[src/rtl/lcd_text_buffer.sv]
// 32-character LCD frame buffer with host write port, frame clear and a
// 16-bit binary-to-decimal (double dabble) renderer writing 5 right-justified digits.
module lcd_text_buffer #(
  parameter int         NUM_DIGITS = 5,
  parameter logic [7:0] BLANK_CHAR = 8'h20
) (
  input  logic             clk,
  input  logic             reset,
  input  logic             clr,
  input  logic             wr_en,
  input  logic [4:0]       wr_addr,
  input  logic [7:0]       wr_data,
  input  logic             num_start,
  input  logic [15:0]      num_value,
  input  logic [4:0]       num_addr,
  output logic             busy,
  output logic             done,
  output logic [0:31][7:0] ascii
);

  typedef enum logic [1:0] {IDLE, CONV, WRITE, DONE} state_t;

  state_t      state, state_nxt;
  logic [35:0] dd;          // {bcd[19:0], binary[15:0]} double-dabble shift register
  logic [4:0]  base_addr;
  logic [3:0]  bit_cnt;
  logic [2:0]  dig_cnt;
  logic        nz_seen;

  logic [3:0]  digit;
  logic        leading_blank;
  logic [7:0]  conv_char;
  logic [4:0]  conv_idx;
  logic        conv_we;

  function automatic logic [19:0] dabble_adj(input logic [19:0] b);
    logic [19:0] r;
    r = b;
    for (int n = 0; n < 5; n++) begin
      if (b[4*n +: 4] >= 4'd5)
        r[4*n +: 4] = b[4*n +: 4] + 4'd3;
    end
    return r;
  endfunction

  always_comb begin
    state_nxt = state;
    case (state)
      IDLE:  if (num_start) state_nxt = CONV;
      CONV:  if (bit_cnt == 4'd15) state_nxt = WRITE;
      WRITE: if (dig_cnt == 3'(NUM_DIGITS - 1)) state_nxt = DONE;
      DONE:  state_nxt = IDLE;
      default: state_nxt = IDLE;
    endcase
  end

  // Digits leave the top nibble of the BCD field, most significant first
  assign digit         = dd[35:32];
  assign leading_blank = !nz_seen && (digit == 4'd0) && (dig_cnt != 3'(NUM_DIGITS - 1));
  assign conv_char     = leading_blank ? BLANK_CHAR : (8'h30 + {4'h0, digit});
  assign conv_idx      = base_addr + {2'b00, dig_cnt};
  assign conv_we       = (state == WRITE);

  always_ff @(posedge clk or negedge reset) begin
    if (!reset) begin
      state     <= IDLE;
      dd        <= '0;
      base_addr <= '0;
      bit_cnt   <= '0;
      dig_cnt   <= '0;
      nz_seen   <= 1'b0;
      busy      <= 1'b0;
      done      <= 1'b0;
    end else begin
      state <= state_nxt;
      busy  <= (state == CONV) || (state == WRITE);
      done  <= (state == DONE);
      case (state)
        IDLE: begin
          if (num_start) begin
            dd        <= {20'h0, num_value};
            base_addr <= num_addr;
            bit_cnt   <= '0;
            dig_cnt   <= '0;
            nz_seen   <= 1'b0;
          end
        end
        CONV: begin
          dd      <= {dabble_adj(dd[35:16]), dd[15:0]} << 1;
          bit_cnt <= bit_cnt + 4'd1;
        end
        WRITE: begin
          dd      <= {dd[31:16], 4'h0, dd[15:0]};
          dig_cnt <= dig_cnt + 3'd1;
          if (digit != 4'd0) nz_seen <= 1'b1;
        end
        default: ;
      endcase
    end
  end

  // Per-entry priority: clear, then converter digit, then host byte
  always_ff @(posedge clk or negedge reset) begin
    if (!reset) begin
      ascii <= {32{BLANK_CHAR}};
    end else begin
      for (int i = 0; i < 32; i++) begin
        if (clr)
          ascii[i] <= BLANK_CHAR;
        else if (conv_we && (conv_idx == 5'(i)))
          ascii[i] <= conv_char;
        else if (wr_en && (wr_addr == 5'(i)))
          ascii[i] <= wr_data;
      end
    end
  end

endmodule
[config.mk]
export PLATFORM = asap7
export DESIGN_NAME = lcd_text_buffer
export DESIGN_NICKNAME = d
export VERILOG_FILES = /design/src/rtl/lcd_text_buffer.sv
export SDC_FILE = /design/constraint.sdc
export NUM_CORES = 1
export LEC_CHECK = 0
export BUFFER_PORTS_ARGS = -buffer_cell BUFx4_ASAP7_75t_R
export CORE_MARGIN = 3
export CORE_UTILIZATION = 45
export CORNER = WC
export DETAILED_ROUTE_END_ITERATION = 16
export MAX_ROUTING_LAYER = M5
export PLACE_DENSITY = 0.78
export SKIP_CTS_REPAIR_TIMING = 1
export SLEW_MARGIN = 20
export SYNTH_ARGS = -nofsm -noshare
export SYNTH_HDL_FRONTEND = slang
export SYNTH_SLANG_ARGS = --single-unit
[constraint.sdc]
# times in ps, capacitances in fF
create_clock -name clk -period 890 [get_ports clk]
set_input_delay 89 -clock clk [delete_from_list [all_inputs] [get_ports clk]]
set_output_delay 89 -clock clk [all_outputs]
set_load 1 [all_outputs]
* Word-level counts from Yosys, hierarchy flattened
Index checks and enable logic that the tools add are counted.
** Cells by class
- Add/sub/neg operators :: 9
- Multiply operators :: 0
- Divide/modulo/power cells :: 0
- Order comparisons :: 5
- Equal/unequal tests :: 72
- Shift operators :: 0
- Mux-type cells :: 115
- Bitwise gates (word level) :: 1
- Reductions and logical operators :: 115
** Operator list (number)
- 8-bit two-way mux :: 96
- 5-bit == test (second input constant) :: 32
- 36-bit case mux with 3 select lines :: 1
- 3-bit nonzero test :: 33
- 5-bit by 4-bit == test with 1-bit output (second input constant) :: 16
- 1-bit logical AND :: 66
- 5-bit by 3-bit == test with 1-bit output (second input constant) :: 8
- 36-bit two-way mux :: 1
- 5-bit by 2-bit == test with 1-bit output (second input constant) :: 4
- 4-bit by 3-bit greater-or-equal comparator with 1-bit output (second input constant) :: 5
- 4-bit two-way mux :: 5
- 4-bit by 2-bit adder with 4-bit output (second input constant) :: 4
- 5-bit by 1-bit == test with 1-bit output (second input constant) :: 2
- 5-bit logical NOT :: 2
- 3-bit AND reduction :: 3
- 2-bit case mux with 4 select lines :: 1
- 4-bit case mux with 2 select lines :: 1
- 2-bit AND reduction :: 4
- 6-bit by 4-bit adder with 7-bit output (first input constant) :: 1
- 7-bit two-way mux :: 1
- 2-bit two-way mux :: 3
- 3-bit two-way mux :: 2
- 3-bit case mux with 2 select lines :: 1
- 5-bit by 3-bit adder with 5-bit output :: 1
- 19 further kinds :: 24
** Storage, ports and cells
- Register bits :: 309
- Latch bits :: 0
- Bits in writable memories :: 0
- Bits in read-only memories :: 0
- Input port bits :: 39
- Output and inout bits :: 258
- Memories :: 0

* Depth between registers and ports, before layout
Gate-level depths: netlist (run 1).
- Depth after elaboration :: 6
- Mapped depth :: 11
- Mapped depth without buffers :: 7

* Worst setup path before layout (run 1)
No wires, ideal clock.
- Kind :: reg-to-reg
- Start :: reg dig_cnt[0]
- End :: reg ascii[121] (netlist bit)
- Library setup time :: 32.5 ps
- Arrival time :: 557.3 ps
- Required time :: 857.5 ps
- Setup slack :: 300.2 ps
- Cell stages (with the launch flop) :: 10
- Path buffers :: 2
- Cells stage by stage :: DFFASRHQNx1 > NOR2x1 > FAx1 > XNOR2x2 > XOR2x2 > OR4x1 > BUFx2 > NOR2x1 > OA211x2 > BUFx6f
** Between the ends
- Longest elaborated chain between the ends :: 5
- Elaborated cells on any way between the ends :: 9
** RTL lines
- start: declaration :: line 27 : logic [2:0] dig_cnt;
- start signal: assignment :: line 94 : dig_cnt <= dig_cnt + 3'd1;
- 5-bit by 3-bit adder with 5-bit output / 3-bit inequality test (equally long branches) :: line 61, 59
- 5-bit == test / 1-bit logical AND (equally long branches) :: line 110, 59
- 1-bit logical AND / 7-bit two-way mux (equally long branches) :: line 110, 60
- 8-bit two-way mux :: line 110 : else if (conv_we && (conv_idx == 5'(i)))
- 8-bit two-way mux :: line 108 : if (clr)
- end signal: assignment :: line 105 : ascii <= {32{BLANK_CHAR}};
- end signal: indexed assignment :: line 111 : ascii[i] <= conv_char;
- end signal: indexed assignment :: line 113 : ascii[i] <= wr_data;
- end: declaration :: line 18 : output logic [0:31][7:0] ascii
Several ways; a longest one is shown, not always the timed one.
A chain may end at the register's enable or synchronous reset.

* Worst setup path after layout (run 1)
- Start :: reg dig_cnt[1]
- End :: reg ascii[121] (netlist bit)
The elaborated chain is that of the path after synthesis.

==> load_flow_metrics.sql, run 1 <==
INSERT INTO impl_metrics (metric_group, metric, value, unit) VALUES
('clock_network', 'ctsRootBufferMaster', 'BUFx8', ''),
('route', 'number_of_search_and_repair_iterations_in_the_first_detailed_routing_pass', '4', ''),
('setup_path', 'cp_common_cell', 'INVx1', ''),
('sta', 'timing.setup.tns', '0', 'ps'),
('global_routing', 'global_route_wire_length_before_repair', '12000', 'um'),
('place', 'postPlaceCellArea', '310', 'um2'),
('power_and_ir_drop', 'leakagePower', '4070', 'nW'),
('cells_and_area', 'commonest_non_fill_non_tap_cell_in_the_layout', 'INVx1', ''),
('setup_path', 'endpoint_kind', 'flip-flop', ''),
('route', 'route.antenna.remaining_nets', '0', ''),
('sta', 'setup_viol', '0', ''),
('sta', 'final-hold-violation-count', '0', ''),
('route', 'route.final.wire_length', '8430', 'um'),
('setup_path', 'timing.critical_path.slowest_cell_delay', '146', 'ps'),
('synthesis', 'post_synth.cell_area_avg', '0.131', 'um2'),
('power_and_ir_drop', 'cellPowerDensity', '3160', 'nW/um2'),
('sta', 'period_minus_slack', '687', 'ps'),
('clock_network', 'cts_buffers', '20', ''),
('setup_path', 'worstPathCellList', 'INVx1, FAx1, INVx1, OR4x1, NOR2x1, OA211x2', ''),
('power_and_ir_drop', 'power.ir.vdd_worst', '1920', 'uV'),
('clock_network', 'clock_sink_count', '309', ''),
('synthesis', 'post_synth_instance_area', '281', 'um2'),
('global_routing', 'grt_start_max_net_pins', '65', ''),
('die', 'floorplan.initialDensity', '45.9', '%'),
('sta', 'postLayoutSetupSlackWorst', '203', 'ps'),
('place', 'dpl_worst_slack', '226', 'ps'),
('place', 'dpl.hpwl', '6070', 'um'),
('clock_network', 'clk_path_buf_depth', '3', ''),
('run_status', 'outcome', 'completed', ''),
('cells_and_area', 'filler_cell_count', '2994', ''),
('sta', 'transition_at_the_pin_with_the_smallest_max_transition_slack', '250', 'ps'),
('cells_and_area', 'antenna_cells_inserted', '0', ''),
('route', 'remaining_routing_drc_violations', '0', ''),
('cells_and_area', 'design_area', '320', 'um2'),
('setup_path', 'critical_path_buffers_and_inverters', '2', ''),
('die', 'dieHeight', '31.0', 'um'),
('min_path', 'min_path_type', 'in2async', ''),
('die', 'die-width', '31.0', 'um'),
('sta', 'max_freq', '1460', 'MHz'),
('route', 'detailedRoute.firstIterationViolations', '709', ''),
('setup_path', 'worst_ep_required_time', '989', 'ps'),
('sta', 'final_max_slew_viol_count', '0', ''),
('route', 'wl_per_cell', '3.08', 'um'),
('place', 'place.gp.congestion', '0.650', ''),
('sta', 'unrepaired_setup_endpoints_after_global_routing', 'no', ''),
('cells_and_area', 'layout.cells.most_common_list', '315 x INVx1, 309 x DFFASRHQNx1, 309 x TIEHIx1', ''),
('place', 'port_buffers', '296', ''),
('clock_network', 'clk_pin_slew', '23', 'ps'),
('route', 'dr_vias', '22071', ''),
('global_routing', 'gr-total-overflow', '0', ''),
('clock_network', 'total_number_of_h_tree_levels', '1', ''),
('synthesis', 'sequential_fraction_of_the_synthesis_area', '41.6', '%'),
('route', 'route.layer.m2.wl', '2750', 'um'),
('synthesis', 'synth-seq-cells', '309', ''),
('setup_path', 'crit_family', 'simple AND/OR/NAND/NOR gates', ''),
('global_routing', 'groute.usage.overall', '12.9', '%'),
('setup_path', 'cp_slowest_cell', 'FAx1', ''),
('setup_path', 'arr_time_crit_path', '785', 'ps'),
('clock_network', 'insertion_delay_of_the_later_clocked_pin_in_the_worst_skew_pair', '131', 'ps'),
('route', 'via_per_inst', '8.07', ''),
('die', 'rows', '91', ''),
('route', 'route.m3.wl', '4020', 'um'),
('setup_path', 'startpoint_type', 'flip-flop', ''),
('sta', 'clock-skew-final', '12.5', 'ps'),
('flow_run', 'timing.max_cap.violations', '0', ''),
('clock_network', 'tritoncts', 'done', ''),
('cells_and_area', 'instances_no_fill', '2734', ''),
('place', 'placed_cells_incl_taps', '2682', ''),
('synthesis', 'async_reset_ff_share', '100', '%'),
('die', 'number_of_placed_i_o_pins', '297', ''),
('synthesis', 'post_synth_inst_count', '2153', '');
-- cells in the mapped netlist (15+ instances only) --
cell | instances | area [um2]
AND2x2 | 58 | 5.07
AND3x1 | 132 | 11.5
AND4x1 | 20 | 2.04
AND5x1 | 16 | 1.87
AO21x1 | 221 | 19.3
AOI211x1 | 86 | 15.0
AOI21x1 | 27 | 3.15
BUFx2 | 239 | 17.4
BUFx3 | 19 | 1.66
BUFx6f | 18 | 2.62
DFFASRHQNx1 | 309 | 117
INVx1 | 317 | 13.9
NAND2x1 | 183 | 16.0
NOR2x1 | 92 | 8.05
OA211x2 | 172 | 20.1
OA21x2 | 82 | 8.37
OR3x1 | 79 | 6.91
OR4x1 | 19 | 1.94
OR5x1 | 15 | 1.75
-- sequential cells by signal, indices dropped and copies added, names as in the netlist --
name and count:
bit_cnt 4, done 1, dd 36, state 2, ascii 256, busy 1, nz_seen 1, base_addr 5
dig_cnt 3
-- stage by stage --
stage | util (%) | power [mW]
after global routing | 52.3 | 1.04
after CTS | 52.0 | 1.00
after global placement | 50.6 | 0.726
after floorplan | - | 0.690
final | 52.3 | 1.01
after detailed placement | 50.6 | 0.737
-- worst reg2reg max path: stages (launching register included) --
cell and delay [ps]:
DFFASRHQNx1 135, INVx1 57, FAx1 146, INVx1 55, OR4x1 126, NOR2x1 75
OA211x2 60
-- final timing paths --
check,startpoint,end,slack (ps),depth (start not counted)
min in group clk,clr,ascii[139],26,2
min reg2reg,dd[15],dd[16],83,1
max in group asynchronous,reset,ascii[125],668,5
max,dig_cnt[1],ascii[121],203,6
min,reset,ascii[45],14,4
max reg2reg,dig_cnt[1],ascii[121],203,6
-- logic make-up after synthesis --
group	after synthesis	synth area share (%)
AO/OA/AOI/OAI	611	24.6
flip-flops	309	41.6
adder cells (fa/ha/maj)	1	0.0726
AND/OR/NAND/NOR	623	20.0
buffers and inverters	596	12.9
XOR/XNOR	12	0.684
other	1	0.0155
-- per-layer routing --
| metal | share of wire, % | global-route usage [%] | vias to the layer above |
|---|---|---|---|
| M7 | 0 | - | - |
| M1 | - | - | 7625 |
| M4 | 16 | 4.20 | 258 |
| M2 | 33 | 22.5 | 12026 |
| M6 | 0 | - | 0 |
| M3 | 48 | 19.8 | 2162 |
| M5 | 3.2 | 1.98 | 0 |
-- power by group --
| group | switching (mW) | internal (mW) |
|---|---|---|
| Combinational | 0.266 | 0.161 |
| Clock | 0.120 | 0.148 |
| Sequential | 0.0474 | 0.265 |
| Total | 0.433 | 0.575 |
-- cell type report --
class                      count  area, um2  share of cell area [%]
multi-input combinational   1247        128                    39.9
sequential                   309        117                    36.6
timing repair buffer         334       34.1                    10.7
inverter                     317       13.9                    4.35
tie                          309       13.5                    4.22
clock buffer                  31       7.96                    2.49
tap                          182       5.31                    1.66
clock inverter                 5      0.539                   0.168
Power figures use the tool's default switching activity.
==> run 2: changes to the inputs <==
- ABC_AREA: not set -> 1
- PLACE_DENSITY: 0.78 -> 0.81
- clock period: 890 -> 565 ps (I/O delays scaled with it)
==> run 2 against run 1 <==
Total power up 73%. Die area up 4.9%. Clock skew up 1.7 ps. Synthesized cell count up 0.84%. Register-to-register slack worse by 220 ps. Global-route usage down 0.14 points. Maximum frequency up 19%. The run now ends with setup timing unresolved. Sequential power up 38%. Final cell count up 16%.
==> load_flow_metrics.sql, run 2 <==
INSERT INTO impl_metrics (metric_group, metric, value, unit) VALUES
('synthesis', 'synth_top_flop_cell', 'DFFASRHQNx1', ''),
('power_and_ir_drop', 'leakagePower', '4770', 'nW'),
('sta', 'clock-skew-final', '14.2', 'ps'),
('place', 'placed_cells_incl_taps', '3001', ''),
('power_and_ir_drop', 'clock_power_share', '22.8', '%'),
('route', 'wl_per_cell', '2.74', 'um'),
('cells_and_area', 'register_with_the_most_flip_flops', 'ascii', ''),
('sta', 'final-hold-violation-count', '0', ''),
('power_and_ir_drop', 'power_frac_comb', '52.6', '%'),
('power_and_ir_drop', 'sequentialPowerShare', '24.7', '%'),
('route', 'remaining_routing_drc_violations', '0', ''),
('die', 'design.core.area', '652', 'um2'),
('place', 'postPlaceCellArea', '350', 'um2'),
('cells_and_area', 'antenna_cells_inserted', '0', ''),
('power_and_ir_drop', 'power.switching', '0.831', 'mW'),
('setup_path', 'rr_worst_depth', '13', ''),
('synthesis', 'async_reset_ff_share', '100', '%'),
('cells_and_area', 'top_regs', 'ascii: 256 flops, dd: 36 flops, base_addr: 5 flops', ''),
('route', 'detailedRoute.firstIterationViolations', '524', ''),
('run_status', 'outcome', 'finished, violations left', ''),
('setup_path', 'startpoint_type', 'flip-flop', ''),
('cells_and_area', 'drive_above_1_share', '26.6', '%'),
('global_routing', 'via_count_of_the_first_global_routing_pass', '20213', ''),
('route', 'number_of_search_and_repair_iterations_in_the_first_detailed_routing_pass', '5', ''),
('die', 'number_of_placed_i_o_pins', '297', ''),
('global_routing', 'gr-total-overflow', '0', ''),
('place', 'port_buffers', '296', ''),
('place', 'dpl_worst_slack', '-12.0', 'ps'),
('clock_network', 'insertion_delay_of_the_later_clocked_pin_in_the_worst_skew_pair', '133', 'ps'),
('sta', 'period_minus_slack', '577', 'ps'),
('setup_path', 'worst_ep_required_time', '658', 'ps'),
('synthesis', 'synth_top_area_cell', 'DFFASRHQNx1', ''),
('synthesis', 'sequential_fraction_of_the_synthesis_area', '39.2', '%'),
('global_routing', 'grt_start_max_net_pins', '70', ''),
('route', 'route.antenna.remaining_nets', '0', ''),
('cells_and_area', 'design_area', '376', 'um2'),
('die', 'dieHeight', '31.8', 'um'),
('setup_path', 'endpoint_kind', 'flip-flop', ''),
('cells_and_area', 'layout.cells.most_common_list', '345 x INVx1, 330 x AOI21x1, 309 x DFFASRHQNx1, 309 x TIEHIx1, 295 x BUFx4', ''),
('synthesis', 'yosys-top-cells-area', 'DFFASRHQNx1 39%, AOI21x1 13%, NAND3x1 8.7%', ''),
('synthesis', 'yosys.cell_count.top_type', 'INVx1', ''),
('cells_and_area', 'commonest_non_fill_non_tap_cell_in_the_layout', 'INVx1', ''),
('min_path', 'min_path_type', 'in2async', ''),
('place', 'dpl.hpwl', '6600', 'um'),
('sta', 'setup_viol', '63', ''),
('sta', 'transition_at_the_pin_with_the_smallest_max_transition_slack', '246', 'ps'),
('synthesis', 'yosysTopAreaCellShare', '39.2', '%'),
('setup_path', 'crit_path_max_fanout', '8', ''),
('power_and_ir_drop', 'power.ir.vdd_worst', '3880', 'uV'),
('setup_path', 'arr_time_crit_path', '670', 'ps'),
('flow_run', 'timing.max_cap.violations', '0', ''),
('setup_path', 'timing.rr.start', 'dig_cnt[1]', ''),
('synthesis', 'post_synth_inst_count', '2171', ''),
('power_and_ir_drop', 'internal-power', '0.915', 'mW'),
('sta', 'worst_slew_margin_relative_to_its_limit', '23.0', '%'),
('clock_network', 'cts_buffers', '20', ''),
('synthesis', 'synth-warning-count', '1', ''),
('setup_path', 'cp_slowest_cell', 'DFFASRHQNx1', ''),
('cells_and_area', 'instances_no_fill', '3180', ''),
('die', 'die_area', '1010', 'um2'),
('cells_and_area', 'final_core_utilization', '57.6', '%'),
('setup_path', 'worstPathCellList', 'BUFx3, NOR2x1, NOR2x1, OAI21x1, BUFx6f, NAND3x1, AOI21x1, INVx4, BUFx12f, NOR2x2, BUFx6f, AOI21x1, OAI21x1', ''),
('setup_path', 'capture_point_of_the_worst_reg_to_reg_path', 'ascii[218]', ''),
('clock_network', 'ctsRootBufferMaster', 'BUFx8', ''),
('synthesis', 'post_synth.cell_area_avg', '0.138', 'um2'),
('synthesis', 'yosysUniqueCellTypes', '33', ''),
('power_and_ir_drop', 'switching_share', '47.5', '%'),
('die', 'die-width', '31.8', 'um'),
('setup_path', 'timing.critical_path.slowest_cell_delay', '101', 'ps'),
('sta', 'postLayoutSetupSlackWorst', '-12.2', 'ps'),
('clock_network', 'clk_pin_slew', '24', 'ps'),
('cells_and_area', 'syn2layout_area_growth', '25.9', '%'),
('sta', 'fin_crit_sh', '102', '%'),
('die', 'rows', '94', ''),
('route', 'dr_vias', '23237', ''),
('power_and_ir_drop', 'cellPowerDensity', '4660', 'nW/um2'),
('sta', 'fin_worst_hold_slack', '8.06', 'ps'),
('cells_and_area', 'largest_register_ff_count', '256', ''),
('route', 'via_per_inst', '7.31', ''),
('cells_and_area', 'fin_nets', '2970', ''),
('synthesis', 'synthTopCellsByCount', '356 x INVx1, 330 x AOI21x1, 309 x DFFASRHQNx1', ''),
('sta', 'final_max_slew_viol_count', '0', ''),
('run_status', 'violated_checks', 'setup timing', ''),
('sta', 'max_freq', '1730', 'MHz'),
('clock_network', 'tritoncts', 'done', ''),
('clock_network', 'total_number_of_h_tree_levels', '1', ''),
('setup_path', 'criticalPathCategory', 'reg2reg', ''),
('die', 'floorplan.initialDensity', '45.8', '%'),
('global_routing', 'groute.usage.overall', '12.8', '%'),
('route', 'route.final.wire_length', '8720', 'um'),
('global_routing', 'global_route_wire_length_before_repair', '12500', 'um'),
('clock_network', 'clk_path_buf_depth', '3', ''),
('synthesis', 'synth-seq-cells', '309', ''),
('synthesis', 'post_synth_instance_area', '299', 'um2'),
('sta', 'unrepaired_setup_endpoints_after_global_routing', 'yes', ''),
('place', 'place.gp.congestion', '0.685', ''),
('setup_path', 'ff2ff_setup_slack', '-12', 'ps'),
('clock_network', 'clock_sink_count', '309', '');
## run 2: cell count changes after synthesis, moves of 72 or more
cell | previous run | this run
AOI21x1 | 27 | 330
OAI21x1 | 6 | 211
OA211x2 | 172 | 2
NAND3x1 | 4 | 162
BUFx2 | 239 | 85
NAND2x1 | 183 | 79
AND3x1 | 132 | 37
AOI211x1 | 86 | 0
NOR2x1 | 92 | 176
OA21x2 | 82 | 4
AO21x1 | 221 | 149
## run 2: cell type report
class	count	area [um2]
clock buffers	25	6.69
well taps	236	6.88
fillers	3063	276
multi-input cells	1354	155
inverters	360	16.2
flip-flops and latches	309	117
repair buffers	576	59.5
tie cells	309	13.5
clock inverters	11	1.47
## run 2: power by group through the flow
stage / Combinational, mW / Sequential (mW) / Clock, mW
2_1_floorplan: 0.665 / 0.434 / 0
3_3_place_gp: 0.804 / 0.439 / 0
3_5_place_dp: 0.816 / 0.440 / 0
4_1_cts: 0.818 / 0.432 / 0.399
5_1_grt: 0.952 / 0.435 / 0.414
6_report: 0.920 / 0.432 / 0.399
## run 2: critical path, delay by kind of cell, from the launching register on
kind | cells | cell delay (ps)
and+or+nand+nor | 4 | 82
DFF | 1 | 101
buffers and inverters | 5 | 215
AOI/OAI and AO/OA | 4 | 134
## run 2: worst max path at each step
| stage | from | depth (start not counted) | end | slack, ps |
|---|---|---|---|---|
| finish | dig_cnt[1] | 13 | ascii[218] | -12 |
| global route | dig_cnt[1] | 13 | ascii[180] | -26 |
| CTS | base_addr[2] | 11 | ascii[250] | -20 |
| detailed placement | base_addr[2] | 12 | ascii[218] | -12 |
| global placement | dig_cnt[1] | 13 | ascii[209] | -6 |
| floorplan | dig_cnt[1] | 10 | ascii[172] | 17 |
## run 2: routing by layer
metal / vias to the layer above / GRT usage, % / wire, um
M1: 8243 / - / -
M5: 0 / 1.73 / 269
M6: 0 / - / 0
M4: 229 / 3.64 / 1220
M7: - / - / 0
M3: 1853 / 20.8 / 4430
M2: 12912 / 21.5 / 2800
## run 2: kinds of logic after synthesis
kind of cell    Yosys count  share of synthesized area, %
compound gates          730                          27.2
xor+xnor                  6                         0.322
fa+ha+maj                 1                        0.0683
buf+inv                 507                          9.58
flops                   309                          39.2
other cells               1                        0.0146
simple gates            617                          23.6
## run 2: stage by stage
| stage | total power [mW] | TNS (ps) |
|---|---|---|
| 6_report | 1.75 | -225 |
| 5_1_grt | 1.80 | -2131 |
| 4_1_cts | 1.65 | -1455 |
| 3_5_place_dp | 1.26 | -634 |
| 3_3_place_gp | 1.24 | -142 |
| 2_1_floorplan | 1.10 | 0 |
==> run 3: changes to the inputs <==
- clock period: 565 -> 470 ps (I/O delays scaled with it)
==> run 3 against run 2 <==
The run still ends with setup timing unresolved. First-iteration DRC count rose by 3.4%. Non-clock buffer count up 85. Cell area up 3.0%. Clock power is 30% higher. Total power is 29% higher. Worst setup slack worse by 84 ps. Critical endpoint is now ascii[168]. Largest cell class unchanged.
==> load_flow_metrics.sql, run 3 (synthesized netlist as in run 2, its figures left out) <==
INSERT INTO impl_metrics (metric_group, metric, value, unit) VALUES
('clock_network', 'clk_pin_slew', '22', 'ps'),
('power_and_ir_drop', 'clock_power_share', '22.8', '%'),
('cells_and_area', 'syn2layout_area_growth', '29.7', '%'),
('die', 'number_of_placed_i_o_pins', '297', ''),
('place', 'postPlaceCellArea', '360', 'um2'),
('sta', 'postLayoutSetupSlackWorst', '-96.5', 'ps'),
('cells_and_area', 'layout.cells.most_common_list', '342 x INVx1, 330 x AOI21x1, 309 x DFFASRHQNx1, 309 x TIEHIx1, 296 x BUFx4', ''),
('route', 'route.antenna.remaining_nets', '0', ''),
('cells_and_area', 'antenna_cells_inserted', '0', ''),
('die', 'design.core.area', '652', 'um2'),
('power_and_ir_drop', 'power_frac_comb', '54.3', '%'),
('clock_network', 'insertion_delay_of_the_later_clocked_pin_in_the_worst_skew_pair', '130', 'ps'),
('cells_and_area', 'register_with_the_most_flip_flops', 'ascii', ''),
('sta', 'max_freq', '1770', 'MHz'),
('setup_path', 'arr_time_crit_path', '679', 'ps'),
('sta', 'period_minus_slack', '566', 'ps'),
('route', 'via_per_inst', '7.21', ''),
('die', 'die_area', '1010', 'um2'),
('route', 'number_of_search_and_repair_iterations_in_the_first_detailed_routing_pass', '7', ''),
('power_and_ir_drop', 'leakagePower', '5100', 'nW'),
('power_and_ir_drop', 'sequentialPowerShare', '22.9', '%'),
('cells_and_area', 'filler_cell_count', '2984', ''),
('die', 'rows', '94', ''),
('sta', 'clock-skew-final', '11.9', 'ps'),
('place', 'dpl.hpwl', '6740', 'um'),
('setup_path', 'startpoint_type', 'flip-flop', ''),
('clock_network', 'cts_buffers', '20', ''),
('place', 'place.gp.congestion', '0.688', ''),
('sta', 'setup_viol', '256', ''),
('setup_path', 'timing.critical_path.slowest_cell_delay', '110', 'ps'),
('cells_and_area', 'design_area', '387', 'um2'),
('place', 'port_buffers', '296', ''),
('global_routing', 'via_count_of_the_first_global_routing_pass', '20633', ''),
('power_and_ir_drop', 'cellPowerDensity', '5840', 'nW/um2'),
('min_path', 'min_path_type', 'in2reg', ''),
('power_and_ir_drop', 'switching_share', '45.0', '%'),
('place', 'dpl_worst_slack', '-87.9', 'ps'),
('clock_network', 'clk_path_buf_depth', '3', ''),
('setup_path', 'crit_path_max_fanout', '4', ''),
('global_routing', 'grt_start_max_net_pins', '72', ''),
('cells_and_area', 'largest_register_ff_count', '256', ''),
('setup_path', 'endpoint_kind', 'flip-flop', ''),
('cells_and_area', 'commonest_non_fill_non_tap_cell_in_the_layout', 'INVx1', ''),
('setup_path', 'cp_slowest_cell', 'DFFASRHQNx1', ''),
('route', 'wl_per_cell', '2.73', 'um'),
('sta', 'transition_at_the_pin_with_the_smallest_max_transition_slack', '235', 'ps'),
('sta', 'unrepaired_setup_endpoints_after_global_routing', 'yes', ''),
('sta', 'fin_crit_sh', '121', '%'),
('clock_network', 'tritoncts', 'done', ''),
('sta', 'worst_slew_margin_relative_to_its_limit', '26.4', '%'),
('route', 'dr_vias', '23552', ''),
('die', 'floorplan.initialDensity', '45.8', '%'),
('setup_path', 'ff2ff_setup_slack', '-96', 'ps'),
('setup_path', 'worstPathCellList', 'BUFx3, NOR2x2, INVx3, AND2x2, XOR2x2, OAI21x1, BUFx6f, NOR2x2, AOI21x1, BUFx2, NAND3x1, OAI21x1', ''),
('die', 'die-width', '31.8', 'um'),
('clock_network', 'ctsRootBufferMaster', 'BUFx8', ''),
('route', 'detailedRoute.firstIterationViolations', '542', ''),
('flow_run', 'timing.max_cap.violations', '0', ''),
('route', 'remaining_routing_drc_violations', '0', ''),
('cells_and_area', 'drive_above_1_share', '28.8', '%'),
('run_status', 'outcome', 'finished, violations left', ''),
('die', 'dieHeight', '31.8', 'um'),
('clock_network', 'total_number_of_h_tree_levels', '1', ''),
('sta', 'final_max_slew_viol_count', '0', ''),
('run_status', 'violated_checks', 'setup timing', ''),
('route', 'route.final.wire_length', '8930', 'um'),
('min_path', 'hold_path.startpoint', 'wr_data[3]', ''),
('setup_path', 'critPathLaunch', 'dig_cnt[2]', ''),
('power_and_ir_drop', 'internal-power', '1.24', 'mW'),
('cells_and_area', 'final_core_utilization', '59.4', '%'),
('global_routing', 'groute.usage.overall', '13.1', '%'),
('clock_network', 'clock_sink_count', '309', ''),
('cells_and_area', 'fin_nets', '3055', ''),
('setup_path', 'timing.rr.start', 'dig_cnt[2]', ''),
('sta', 'final-hold-violation-count', '0', ''),
('setup_path', 'worst_ep_required_time', '582', 'ps'),
('power_and_ir_drop', 'power.ir.vdd_worst', '3990', 'uV'),
('cells_and_area', 'top_regs', 'ascii: 256 flops, dd: 36 flops, base_addr: 5 flops', ''),
('setup_path', 'criticalPathCategory', 'reg2reg', ''),
('power_and_ir_drop', 'totalPowerFinal', '2.26', 'mW'),
('global_routing', 'global_route_wire_length_before_repair', '12800', 'um'),
('power_and_ir_drop', 'power.switching', '1.02', 'mW'),
('global_routing', 'gr-total-overflow', '0', '');
run 3: changes by cell type in the layout (fill, tap and decap cells not counted), sizes merged:
cell     delta
BUF        +92
CKINVDC     -2
INV         -5
run 3: metal layers:
metal | track usage (%) | up-vias | routed length (um) | share of wire (%)
M1 | - | 8409 | - | -
M2 | 23.1 | 13044 | 2970 | 33
M3 | 20.7 | 1888 | 4430 | 50
M4 | 3.23 | 211 | 1250 | 14
M5 | 1.64 | 0 | 269 | 3.0
M6 | - | 0 | 0 | 0
M7 | - | - | 0 | 0
run 3: per-stage QoR:
step	hold slack (ps)	setup TNS, ps	std cells
finish	4.48	-17694	3265
global route	1.52	-21951	3265
CTS	-90.8	-19366	3124
detailed placement	52.1	-17490	3088
global placement	52.2	-15187	3088
floorplan	4.16	-11545	2479
run 3: critical path, delay by kind of cell (launching register included):
kind | cells | cell delay (ps)
and+or+nand+nor | 4 | 108
buffers and inverters | 4 | 153
xor gates and xnor gates | 1 | 67
AOI/OAI and AO/OA | 3 | 106
DFF | 1 | 110
run 3: layout make-up:
| cell class | count | area, um2 | area share (%) |
|---|---|---|---|
| multi-input cells | 1354 | 155 | 40.1 |
| flip-flops and latches | 309 | 117 | 30.2 |
| repair buffers | 661 | 69.4 | 17.9 |
| inverters | 360 | 16.3 | 4.21 |
| tie cells | 309 | 13.5 | 3.49 |
| clock buffers | 32 | 8.34 | 2.15 |
| well taps | 236 | 6.88 | 1.78 |
| clock inverters | 4 | 0.365 | 0.0941 |
run 3: worst paths after layout:
path | to | cells after the start
min in group asynchronous | ascii[192] | 4
max in group asynchronous | dd[7] | 5
setup / recovery | ascii[168] | 12
hold / removal | ascii[187] | 5
hold reg to reg | nz_seen | 1
setup reg to reg | ascii[168] | 12
run 3: power by group through the flow:
stage | Combinational [mW] | Sequential, mW | Clock (mW)
2_1_floorplan | 0.809 | 0.521 | 0
3_3_place_gp | 1.05 | 0.526 | 0
3_5_place_dp | 1.07 | 0.527 | 0
4_1_cts | 1.07 | 0.518 | 0.517
5_1_grt | 1.27 | 0.520 | 0.535
6_report | 1.23 | 0.518 | 0.517
